<file path="config.mk">
export PLATFORM = ihp-sg13g2
export DESIGN_NAME = route_tagger
export DESIGN_NICKNAME = d
export VERILOG_FILES = /design/src/rtl/route_tagger.sv
export SDC_FILE = /design/constraint.sdc
export NUM_CORES = 1
export LEC_CHECK = 0
export ABC_AREA = 1
export BUFFER_PORTS_ARGS = -buffer_cell sg13g2_buf_2
export CAP_MARGIN = 20
export CORE_ASPECT_RATIO = 0.8
export CORE_UTILIZATION = 40
export DETAILED_ROUTE_END_ITERATION = 8
export HOLD_SLACK_MARGIN = 0.02
export PLACE_DENSITY = 0.76
export RECOVER_POWER = 50
export SLEW_MARGIN = 0
export SYNTH_ARGS = -nofsm -noshare
export SYNTH_HDL_FRONTEND = slang
export SYNTH_SLANG_ARGS = --single-unit
</file>
<file path="constraint.sdc">
create_clock -name clk -period 1.9 [get_ports clk]
set_clock_uncertainty 0.15 [all_clocks]
set_input_delay 0.285 -clock clk [delete_from_list [all_inputs] [get_ports clk]]
set_output_delay 0.285 -clock clk [all_outputs]
set_load 0.02 [all_outputs]
</file>
<file path="src/rtl/route_tagger.sv">
// -----------------------------------------------------------------------------
// route_tagger
//   Transmit-side feeder for the 2-port router. Drains two source FIFOs
//   (8-bit payload + 2-bit destination each) under round-robin arbitration.
//   It pushes 10-bit tagged words {dest, data} into the router's ingress FIFO.
//
//   Pipeline:
//     cycle N   : pop strobe, computed combinationally from registered state
//     cycle N+1 : the popped source presents data/dest; dest is checked here
//     cycle N+2 : out_word / push are presented from registers
//
// Ports
//   clk              rising-edge clock
//   reset            synchronous, active-high reset
//   src0_empty       source FIFO 0 empty
//   src1_empty       source FIFO 1 empty
//   src0_data        source 0 payload, valid the cycle after pop_src0
//   src1_data        source 1 payload, valid the cycle after pop_src1
//   src0_dest        source 0 destination, valid with src0_data
//   src1_dest        source 1 destination, valid with src1_data
//   fifo_almost_full downstream ingress FIFO has fewer than 3 free entries
//   pop_src0         read strobe to source FIFO 0
//   pop_src1         read strobe to source FIFO 1
//   out_word         tagged word {dest, data}; valid only while push = 1
//   push             write strobe to the ingress FIFO
//   error            sticky flag: an illegal destination was seen
//   tx_count         words pushed since reset, wraps modulo 2^CNT_W
// -----------------------------------------------------------------------------
module route_tagger #(
    parameter int CNT_W = 8
) (
    input  logic             clk,
    input  logic             reset,
    input  logic             src0_empty,
    input  logic             src1_empty,
    input  logic [7:0]       src0_data,
    input  logic [7:0]       src1_data,
    input  logic [1:0]       src0_dest,
    input  logic [1:0]       src1_dest,
    input  logic             fifo_almost_full,
    output logic             pop_src0,
    output logic             pop_src1,
    output logic [9:0]       out_word,
    output logic             push,
    output logic             error,
    output logic [CNT_W-1:0] tx_count
);

    typedef enum logic {
        SRC0 = 1'b0,
        SRC1 = 1'b1
    } src_e;

    // Arbitration state
    src_e             last_grant_q, last_grant_d;

    // Stage 1: a pop was issued last cycle, and from which source
    logic             s1_valid_q, s1_valid_d;
    src_e             s1_src_q, s1_src_d;

    // Output stage
    logic [9:0]       out_word_q, out_word_d;
    logic             push_q, push_d;
    logic             error_q, error_d;
    logic [CNT_W-1:0] tx_count_q, tx_count_d;

    // Arbitration and stage-1 capture
    logic eligible;
    logic grant0, grant1;

    // NOTE: every always_comb output gets a default before any branch, so no
    // path can leave a signal unassigned and infer a latch.
    always_comb begin
        eligible = !fifo_almost_full && !reset;
        grant0   = 1'b0;
        grant1   = 1'b0;
        if (eligible) begin
            if (!src0_empty && !src1_empty) begin
                // Both sources want service: serve the one not granted last.
                if (last_grant_q == SRC1) grant0 = 1'b1;
                else                      grant1 = 1'b1;
            end else if (!src0_empty) begin
                grant0 = 1'b1;
            end else if (!src1_empty) begin
                grant1 = 1'b1;
            end
        end

        last_grant_d = last_grant_q;
        if (grant0)      last_grant_d = SRC0;
        else if (grant1) last_grant_d = SRC1;

        s1_valid_d = grant0 || grant1;
        s1_src_d   = grant1 ? SRC1 : SRC0;
    end

    assign pop_src0 = grant0;
    assign pop_src1 = grant1;

    // Destination check on the data the popped source presents this cycle
    logic [7:0] sel_data;
    logic [1:0] sel_dest;
    logic       dest_legal;

    always_comb begin
        sel_data   = (s1_src_q == SRC1) ? src1_data : src0_data;
        sel_dest   = (s1_src_q == SRC1) ? src1_dest : src0_dest;
        // Only router ports 0 and 1 exist; a set MSB is an illegal destination.
        dest_legal = !sel_dest[1];

        push_d     = s1_valid_q && dest_legal;
        out_word_d = push_d ? {sel_dest, sel_data} : out_word_q;
        tx_count_d = push_d ? tx_count_q + 1'b1 : tx_count_q;
        error_d    = error_q || (s1_valid_q && !dest_legal);
    end

    // NOTE: state registers use non-blocking assignments so every flop samples
    // the values from before the edge, independent of statement order.
    always_ff @(posedge clk) begin
        if (reset) begin
            last_grant_q <= SRC1;   // source 0 wins the first contest
            s1_valid_q   <= 1'b0;   // drops any word already in flight
            s1_src_q     <= SRC0;
            out_word_q   <= '0;
            push_q       <= 1'b0;
            error_q      <= 1'b0;
            tx_count_q   <= '0;
        end else begin
            last_grant_q <= last_grant_d;
            s1_valid_q   <= s1_valid_d;
            s1_src_q     <= s1_src_d;
            out_word_q   <= out_word_d;
            push_q       <= push_d;
            error_q      <= error_d;
            tx_count_q   <= tx_count_d;
        end
    end

    assign out_word = out_word_q;
    assign push     = push_q;
    assign error    = error_q;
    assign tx_count = tx_count_q;

endmodule

</file>
## Word level (Yosys, flattened, before mapping)

Index checks and enable logic that the tools add are counted.

| word-level totals | value |
|---|---|
| flip-flop bits (word level) | 23 |
| bits in latches | 0 |
| RAM bits | 0 |
| bits in read-only memories | 0 |
| input port bits | 25 |
| memories kept | 0 |

| cells by class | value |
|---|---|
| add/subtract/negate cells | 1 |
| multipliers | 0 |
| div/mod/pow operators | 0 |
| magnitude comparators | 0 |
| equal/unequal tests | 0 |
| shift operators | 0 |
| multiplexer cells | 14 |
| bitwise gates (word level) | 0 |
| reduce and logical (&&, ||, !) cells | 12 |

Operators with widths:

| cell | count |
|---|---|
| $mux 1 | 12 |
| $add 8x1->8 const B | 1 |
| $mux 8 | 1 |
| $logic_not 1->1 | 5 |
| $logic_and 1x1->1 | 4 |
| $logic_or 1x1->1 | 2 |
| $mux 2 | 1 |
| $reduce_bool 2->1 | 1 |

## Depth between registers and ports, before layout

Gate-level depths: netlist of run 1.

| logic depth | value |
|---|---|
| word-level depth | 6 |
| mapped depth | 8 |
| mapped depth without buffers | 8 |

## Least setup slack after synthesis of run 1

Ideal clock, no wire load.

| path | value |
|---|---|
| path kind | input port to flip-flop |
| start point | input reset |
| end point | register last_grant_q |
| library setup time | 129 ps |
| arrival | 1015 ps |
| required time | 1621 ps |
| setup slack | 606 ps |
| stages on the path | 5 |
| buffers on the path | 1 |
| path through | buf_1 -> nor4_1 -> inv_1 -> nand2_1 -> nand3_1 |

| on the way | value |
|---|---|
| word-level cells in the longest chain between the ends | 4 |
| elaborated cells between the ends (all ways) | 6 |
| those cells by class | mux: 3; reduce/logical: 3 |

RTL lines:

| item | line | RTL |
|---|---|---|
| from (decl) | 33 | `input logic reset,` |
| $logic_not 1->1 * | 74 | `eligible = !fifo_almost_full && !reset;` |
| $logic_and 1x1->1 * | 74 |  |
| $mux 1 * | 77 | `if (eligible) begin` |
| net pop_src0 | 41 | `output logic pop_src0,` |
| $mux 1 / $reduce_bool 2->1 (equally long branches) | n/a |  |
| to (signal assigned) | 129 | `last_grant_q <= last_grant_d;` |
| to (decl) | 55 | `src_e last_grant_q, last_grant_d;` |

The timed path passes the listed nets; every way through them passes the cells marked *.
A chain may end at the register's enable or synchronous reset.

## Final worst setup path of run 1

| path | value |
|---|---|
| start point | register s1_src_q |
| end point | register out_word_q[0], in the netlist out_word[0] |

| on the way | value |
|---|---|
| word-level cells in the longest chain between the ends | 3 |
| elaborated cells between the ends (all ways) | 4 |
| those cells by class | mux: 2; reduce/logical: 2 |

RTL lines:

| item | line | RTL |
|---|---|---|
| from (decl) | 59 | `src_e s1_src_q, s1_src_d;` |
| from (signal assigned) | 131 | `s1_src_q <= s1_src_d;` |
| $mux 2 | 107 | `sel_dest = (s1_src_q == SRC1) ? src1_dest : src0_dest;` |
| $logic_not 1->1 | 109 | `dest_legal = !sel_dest[1];` |
| $logic_and 1x1->1 | 111 | `push_d = s1_valid_q && dest_legal;` |
| to (signal assigned) | 132 | `out_word_q <= out_word_d;` |
| to (decl) | 62 | `logic [9:0] out_word_q, out_word_d;` |

Several ways; a longest one is shown, not always the timed one.

==> summary.md, run 1 <==
| Metric | Value |
|---|---|
| Wire per inst | `20.3 um` |
| Clock buffer depth | `2` |
| Congestion Overflow GR | `0` |
| Total number of vias | `943` |
| Crit-path cells | `inv_1, nand2_1, nand3_1, inv_2, buf_1, o21ai_1, a21oi_1` |
| CP max stage delay | `0.26 ns` |
| IO buf count | `46` |
| Final period utilization | `70.4%` |
| Sw frac | `15.7%` |
| Vias/cell | `4.81` |
| Die Area | `11,400 um2` |
| GPL Wtd Cong | `0.540` |
| Num CTS Buffers | `5` |
| First-pass GRT wire length | `6.44 mm` |
| Max-slew violations | `0` |
| Die Width | `115 um` |
| DR pass1 iterations | `4` |
| Static Leak | `141 nW` |
| Initial antenna violation count | `0` |
| Syn_area_per_cell | `16.7 um2` |
| Sw Pwr | `149 uW` |
| # H-tree levels | `2` |
| Worst Setup Start Kind | `flop` |
| Resized cells post-CTS | `0` |
| Netlist cell types | `23` |
| Max-fanout violation count | `0` |
| Synth Instances | `122` |
| Synth area leader | `dfrbpq_1` |
| Clock Latency Late Sink | `0.19 ns` |
| I/O pin count | `47` |
| Yosys warns | `1` |
| Worst reg2reg endpoint | `out_word[0]` |
| DR WL Metal3 | `1.55 mm` |
| Dpl cells | `190` |
| Sequential share of the synthesized area | `55.2%` |
| Worst r2r src | `s1_src_q` |
| Top cell family by delay on the critical path | `buffers and inverters` |
| Synth area leaders | `dfrbpq_1 (55%), a21oi_1 (8.5%), nor2b_1 (5.8%)` |
| Clock-pin transition on the worst setup and hold timing paths | `0.04 ns` |
| Die Span Y | `98.9 um` |
| Fin crit period | `1.34 ns` |
| Crit. End Element | `flop` |
| Max cap viols | `0` |
| CTS tree | `built` |
| Hold Path Class | `flop to flop` |
| Clock group share of total power | `20.9%` |
| Seq cells post-synth | `23` |
| Final hold violation count | `0` |
| Tapcells | `0` |
| R2r worst-path depth | `7` |
| Least-Margin Pin Slew | `0.223 ns` |
| Starting Density | `42.6%` |
| Vias in the first global route | `996` |
| Top-area cell type share of the netlist area | `55.2%` |
| CP arrival | `1.25 ns` |
| Relative slew slack | `91.1%` |
| Most crowded layer after global routing | `Metal2` |
| Metal4 wire len | `52 um` |
| Nets | `222` |
| CP startpoint | `s1_src_q` |
| CP max stage cell | `dfrbpq_1` |
| Post-CTS Hold Fix Bufs | `0` |
| DRC viols | `0` |
| Global-route track usage on Metal2 | `14.0%` |
| Area Overhead vs Synth | `27.5%` |
| CP Data Required Time | `1.81 ns` |
| Status | `complete, no violations` |
| Count of final setup violators | `0` |
| Post-route setup TNS | `0 ns` |
| Post-DP HPWL | `3.39 mm` |
| Clk sink count | `23` |
| Largest net degree at the start of global routing | `9` |
| Buf/Inv on CP | `3` |
| Routed Antenna Nets | `0` |
| Non-Filler Instances | `196` |
| GR Util Metal3 | `7.52%` |
| Core area | `4790 um2` |
| Top-count cell post-synth | `dfrbpq_1` |
| Sequential group share of total power | `71.3%` |
| Int Pwr | `801 uW` |
| Detailed-route wire length | `3.98 mm` |
| Initial DRC Count | `65` |
| Worst path depth | `7` |
| Combinational power share | `7.8%` |
| Share of cells above drive strength 1 | `20.9%` |
| R2r setup slk | `0.56 ns` |
| Post-CTS Setup Inserts | `0` |
| Metal4 Track Usage GR | `0%` |
| CTS root buf | `buf_4` |
| Metal2 WL | `2.38 mm` |
| P per Cell Area | `366 nW/um2` |
| CP Capture Point | `out_word[0]` |
| N_diodes | `0` |
| Global-route usage over all layers | `5.18%` |
| Crit Path Category | `flop to flop` |
| Peak VDD IR | `2.69 mV` |
| Syn Std Cell Area | `2040 um2` |
| Fill cell count | `303` |
| Crit path max fanout | `8` |
| F_max | `0.748 GHz` |
| RSZ-0062 raised after global routing | `false` |
| Main synth FF type | `dfrbpq_1` |
| List of most frequent post-synthesis cells | `dfrbpq_1 (23), a21oi_1 (19), nor2b_1 (13), nor2_1 (12), o21ai_1 (9)` |
| Site Rows | `16` |
-- routing by layer --
metal,part of all wire [%],vias to the layer above
Metal3,39,10
Metal5,0,-
Metal2,60,393
Metal4,1.3,0
Metal1,-,540
-- worst reg2reg max path, stage by stage (launching register included) --
cell      delay (ns)
dfrbpq_1        0.26
inv_1           0.06
nand2_1         0.05
nand3_1         0.20
inv_2           0.12
buf_1           0.19
o21ai_1         0.10
a21oi_1         0.09
-- registers in the layout, summed over array words and instances, names as in the netlist --
register      count
s1_valid_q        1
error             1
last_grant_q      1
out_word         10
push              1
tx_count          8
s1_src_q          1
-- placed cells by master (no fill, tap or decap) --
cell type  netlist  final
nand2_1          8      9
nand2b_2         1      1
buf_2            0     27
nor3_1           6      6
o21ai_1          9      9
tiehi            1     23
nor3_2           2      2
nor2_2           1      1
nor2b_1         13     13
dfrbpq_1        23     23
nand3_1          3      3
nor2b_2          1      1
nand2b_1         1      1
and3_1           1      1
and2_1           1      1
nor4_1           1      1
nor2_1          12     12
buf_1            2     25
nand2_2          4      3
inv_1            8      9
a21oi_1         19     19
buf_4            0      5
inv_2            1      1
-- power groups by stage --
| stage | clock network, mW | registers (mW) | logic [mW] |
|---|---|---|---|
| 5_1_grt | 0.223 | 0.678 | 0.0840 |
| 3_5_place_dp | 0 | 0.686 | 0.0773 |
| 4_1_cts | 0.204 | 0.678 | 0.0776 |
| 6_report | 0.198 | 0.678 | 0.0741 |
| 2_1_floorplan | 0 | 0.692 | 0.0400 |
| 3_3_place_gp | 0 | 0.686 | 0.0747 |
-- how the worst min path moves through the flow --
stage	depth (start not counted)	endpoint	slack, ns	from
4_1_cts	3	s1_src_q	0.14	src1_empty
3_5_place_dp	2	error	0.14	error
3_3_place_gp	2	error	0.13	error
6_report	1	out_word[9]	0.14	out_word[9]
2_1_floorplan	2	last_grant_q	0.14	last_grant_q
5_1_grt	3	out_word[6]	0.16	src1_data[6]
-- logic make-up after synthesis --
kind of cell    Yosys count  share of synthesized area [%]
compound gates           28                           12.5
flops                    23                           55.2
buf+inv                  15                           7.38
other cells               1                          0.356
simple gates             55                           24.6
-- per-stage QoR --
stage / setup WS, ns / total power, mW / hold WS, ns / instance area, um2 / utilization, %
2_1_floorplan: 0.606 / 0.732 / 0.145 / 2200 / -
3_3_place_gp: 0.609 / 0.760 / 0.132 / 2560 / 53.4
3_5_place_dp: 0.515 / 0.764 / 0.137 / 2560 / 53.4
4_1_cts: 0.552 / 0.960 / 0.144 / 2640 / 55.1
5_1_grt: 0.380 / 0.986 / 0.159 / 2600 / 54.3
6_report: 0.563 / 0.950 / 0.143 / 2600 / 54.3
-- final cells by class --
class                           instances  area (um2)  area share, %
Inverter                                9        50.8           1.95
Timing Repair Buffer                   52         426           16.4
Sequential cell                        23        1130           43.3
Clock buffer                            5        72.6           2.79
Clock inverter                          1        5.44          0.209
Multi-Input combinational cell         83         751           28.9
Tie cell                               23         167           6.42
Note: power is estimated with default switching activity, not from simulation.
==> run 2: changes to the inputs <==
- PLACE_DENSITY: 0.76 -> 0.79
- clock period: 1.9 -> 1.1 ns (I/O delays scaled with it)
==> summary.md, run 2 (synthesis gave the netlist of run 1 again) <==
| Metric | Value |
|---|---|
| Status | `finished with violations` |
| Violations in the final reports | `setup timing` |
| Initial antenna violation count | `0` |
| Final core area utilization | `58.3%` |
| Nets | `233` |
| Die Span Y | `98.9 um` |
| Min Hold Slack | `0.0255 ns` |
| Count of final setup violators | `2` |
| Post-place setup slack | `0.00320 ns` |
| Max-fanout violation count | `0` |
| Core area | `4790 um2` |
| DR pass1 iterations | `4` |
| CP Data Required Time | `1.02 ns` |
| Fin crit period | `1.13 ns` |
| F_max | `0.885 GHz` |
| Routed Antenna Nets | `0` |
| Num CTS Buffers | `5` |
| Peak VDD IR | `3.53 mV` |
| Crit. End Element | `flop` |
| DP Area | `2620 um2` |
| Clk sink count | `23` |
| CTS tree | `built` |
| Non-Filler Instances | `207` |
| Site Rows | `16` |
| First-pass GRT wire length | `6.36 mm` |
| Share of cells above drive strength 1 | `32.4%` |
| Die Width | `115 um` |
| Die Area | `11,400 um2` |
| Vias in the first global route | `968` |
| Vias/cell | `4.85` |
| GPL Wtd Cong | `0.549` |
| Congestion Overflow GR | `0` |
| Clock buffer depth | `2` |
| Final hold violation count | `0` |
| Max cap viols | `0` |
| # H-tree levels | `2` |
| Total number of vias | `1,003` |
| Detailed-route wire length | `4.35 mm` |
| I/O pin count | `47` |
| Crit Path Category | `flop to flop` |
| Relative slew slack | `92.4%` |
| Clock Latency Late Sink | `0.19 ns` |
| Starting Density | `42.6%` |
| Leading cell type in the layout, fill and taps excluded | `buf_2` |
| Non-Filler Cell Area, Final | `2790 um2` |
| Clock-pin transition on the worst setup and hold timing paths | `0.04 ns` |
| Initial DRC Count | `45` |
| Wire per inst | `21.0 um` |
| Least-Margin Pin Slew | `0.190 ns` |
| CP arrival | `1.05 ns` |
| Static Leak | `137 nW` |
| Total power | `1.66 mW` |
| Max-slew violations | `0` |
| Most frequent cells in the layout | `buf_2 (36), buf_1 (24), tiehi (23)` |
| Largest net degree at the start of global routing | `9` |
| Post-route setup TNS | `-0.0350 ns` |
| Area Overhead vs Synth | `36.8%` |
| P per Cell Area | `595 nW/um2` |
| Dpl cells | `195` |
| Global-route usage over all layers | `5.24%` |
| IO buf count | `46` |
| Worst Setup Start Kind | `flop` |
| DRC viols | `0` |
| CTS root buf | `buf_4` |
| N_diodes | `0` |
| Post-CTS Hold Fix Bufs | `0` |
| Hold Path Class | `primary input to flop` |
| Final period utilization | `103%` |
| RSZ-0062 raised after global routing | `true` |
| Max FFs per register | `10` |
| Post-layout worst setup margin | `-0.0305 ns` |
| Tapcells | `0` |
| Crit path max fanout | `4` |
| Post-DP HPWL | `3.54 mm` |
[run 2: worst paths after layout]
path | from | depth (start not counted) | to | slack, ns
max | s1_src_q | 9 | tx_count[1] | -0.03
min reg2reg | out_word[9] | 1 | out_word[9] | 0.15
min | src1_empty | 3 | s1_src_q | 0.03
max reg2reg | s1_src_q | 9 | tx_count[1] | -0.03
[run 2: cell type report]
type                            instances  area [um2]
Clock buffer                            5        72.6
Clock inverter                          1        5.44
Fill cell                             278        2000
Inverter                                9        56.2
Multi-Input combinational cell         83         804
Sequential cell                        23        1130
Tie cell                               23         167
Timing Repair Buffer                   63         553
[run 2: worst max-delay path, cell delays in order (launching register included)]
cell	delay [ns]
dfrbpq_2	0.20
inv_2	0.03
nand2_2	0.03
nand3_1	0.11
buf_2	0.12
inv_4	0.04
nand2_2	0.07
nor2b_2	0.09
buf_1	0.11
nor3_2	0.05
[run 2: power by group]
part | internal (mW) | switching (mW)
Combinational | 0.0652 | 0.0808
Clock | 0.170 | 0.173
Sequential | 1.16 | 0.00918
Total | 1.40 | 0.263
[run 2: layer usage]
metal	vias to the layer above	track usage, %	routed length (um)
Metal1	564	-	-
Metal2	425	14.6	2710
Metal3	14	7.22	1540
Metal4	0	0	101
Metal5	-	0	0
[run 2: what timing repair did]
action | in CTS | in global routing
setup buffers | 3 | 3
endpoints found under the setup margin | 2 | 16
gates resized for setup | 3 | 15
endpoints found under the hold margin | 0 | 0
pin swaps | 4 | 6
==> run 3: changes to the inputs <==
- PLACE_DENSITY: 0.79 -> 0.67
==> summary.md, run 3 (synthesis gave the netlist of run 1 again) <==
| Metric | Value |
|---|---|
| # H-tree levels | `2` |
| Global-route usage over all layers | `5.37%` |
| Static Leak | `134 nW` |
| Routed Antenna Nets | `0` |
| Relative slew slack | `92.2%` |
| CP Data Required Time | `1.02 ns` |
| Tapcells | `0` |
| Worst r2r src | `s1_src_q` |
| DR pass1 iterations | `4` |
| Crit-path cells | `inv_2, nand2_2, nand3_1, buf_2, nor3_2, and2_1, nor2_2, nor2_2` |
| Wire per inst | `19.5 um` |
| Final core area utilization | `59.3%` |
| Congestion Overflow GR | `0` |
| Crit Path Category | `flop to flop` |
| Top cell family by delay on the critical path | `simple AND/OR/NAND/NOR gates` |
| Hold Path Class | `primary input to flop` |
| Hold_sp | `src1_data[6]` |
| Fill cell count | `281` |
| Clock Latency Late Sink | `0.19 ns` |
| Largest net degree at the start of global routing | `9` |
| Core area | `4790 um2` |
| Vias/cell | `4.71` |
| Int Pwr | `1.40 mW` |
| Initial antenna violation count | `0` |
| Worst Setup Start Kind | `flop` |
| Clock-pin transition on the worst setup and hold timing paths | `0.04 ns` |
| First-pass GRT wire length | `6.53 mm` |
| Register area | `1130 um2` |
| Peak VDD IR | `6.88 mV` |
| Most frequent cells in the layout | `buf_2 (36), buf_1 (26), tiehi (23)` |
| Area Overhead vs Synth | `39.3%` |
| Most frequent CP cell | `nor2_2` |
| CTS tree | `built` |
| CP startpoint | `s1_src_q` |
| Final period utilization | `101%` |
| P per Cell Area | `587 nW/um2` |
| Nets | `236` |
| Max cap viols | `0` |
| DRC viols | `0` |
| Die Span Y | `98.9 um` |
| Crit path max fanout | `5` |
| Initial DRC Count | `57` |
| Max FFs per register | `10` |
| Post-DP HPWL | `3.36 mm` |
| Sw Pwr | `266 uW` |
| Count of final setup violators | `1` |
| Die Area | `11,400 um2` |
| Post-layout worst setup margin | `-0.00938 ns` |
| I/O pin count | `47` |
| Clock group share of total power | `20.7%` |
| CP max stage delay | `0.20 ns` |
| Min Hold Slack | `0.0419 ns` |
| Sw frac | `15.9%` |
| Die Width | `115 um` |
| Max-fanout violation count | `0` |
| Num CTS Buffers | `5` |
| Dpl cells | `195` |
| Crit. End Element | `flop` |
| Final hold violation count | `0` |
| Non-Filler Instances | `210` |
| CP max stage cell | `dfrbpq_2` |
| Starting Density | `42.6%` |
| Site Rows | `16` |
| RSZ-0062 raised after global routing | `true` |
| Combinational power share | `9.2%` |
| Fin crit period | `1.11 ns` |
| Vias in the first global route | `1,032` |
| Leading cell type in the layout, fill and taps excluded | `buf_2` |
| GPL Wtd Cong | `0.547` |
| Status | `finished with violations` |
| Buf/Inv on CP | `2` |
| Least-Margin Pin Slew | `0.194 ns` |
| IO buf count | `46` |
| N_diodes | `0` |
| Violations in the final reports | `setup timing` |
| Total number of vias | `990` |
| Area of the multi-input gates | `806 um2` |
| Share of cells above drive strength 1 | `31.9%` |
| Sequential group share of total power | `70.1%` |
| Max-slew violations | `0` |
| CP arrival | `1.03 ns` |
| Clk sink count | `23` |
| Clock buffer depth | `2` |
| CTS root buf | `buf_4` |
| Detailed-route wire length | `4.11 mm` |
| F_max | `0.901 GHz` |
==> run 3: cell type report <==
cell class              count  area share [%]
multi-input cells          83            28.4
clock inverters             1           0.192
inverters                   9            2.04
flip-flops and latches     23            39.8
clock buffers               5            2.55
tie cells                  23            5.87
repair buffers             66            21.2
==> run 3: power by group through the flow <==
stage | Clock, mW | Sequential [mW] | Combinational [mW]
finish | 0.345 | 1.17 | 0.153
global route | 0.393 | 1.17 | 0.172
CTS | 0.362 | 1.17 | 0.144
detailed placement | 0 | 1.18 | 0.139
global placement | 0 | 1.18 | 0.136
floorplan | 0 | 1.20 | 0.0697
==> run 3: tightest hold or removal path: cells and delay by family <==
family	cells	cell delay, ns
buffers and inverters	1	0.06
AO/OA/AOI/OAI	2	0.13
==> run 3: through the flow <==
| stage | power (mW) | cell area (um2) | worst slack (ns) | TNS (ns) |
|---|---|---|---|---|
| floorplan | 1.27 | 2210 | 0.00246 | 0 |
| global placement | 1.32 | 2610 | 0.00414 | 0 |
| detailed placement | 1.32 | 2610 | -0.0298 | -0.0728 |
| CTS | 1.68 | 2760 | -0.00820 | -0.0186 |
| global route | 1.74 | 2840 | -0.0954 | -0.620 |
| finish | 1.67 | 2840 | -0.00938 | -0.00938 |
==> run 3: routing by layer <==
layer	vias up	wire [um]	part of all wire, %	GRT usage (%)
Metal1	571	-	-	-
Metal2	408	2390	58	13.4
Metal3	11	1670	41	8.63
Metal4	0	44	1.1	0
Metal5	-	0	0	0
==> run 3: final timing paths <==
kind | slack [ns] | end | depth (start not counted)
min reg2reg | 0.14 | error | 2
min | 0.04 | out_word[6] | 3
max | -0.009 | tx_count[6] | 8
max reg2reg | -0.009 | tx_count[6] | 8
==> run 3: repair_timing <==
| item | 4_1_cts | 5_1_grt |
|---|---|---|
| resized for setup | 4 | 16 |
| setup buffers | 6 | 3 |
| hold buffers | 1 | 0 |
| pin swaps | 4 | 8 |
| endpoints found under the setup margin | 6 | 17 |
| hold endpoints to repair | 1 | 0 |
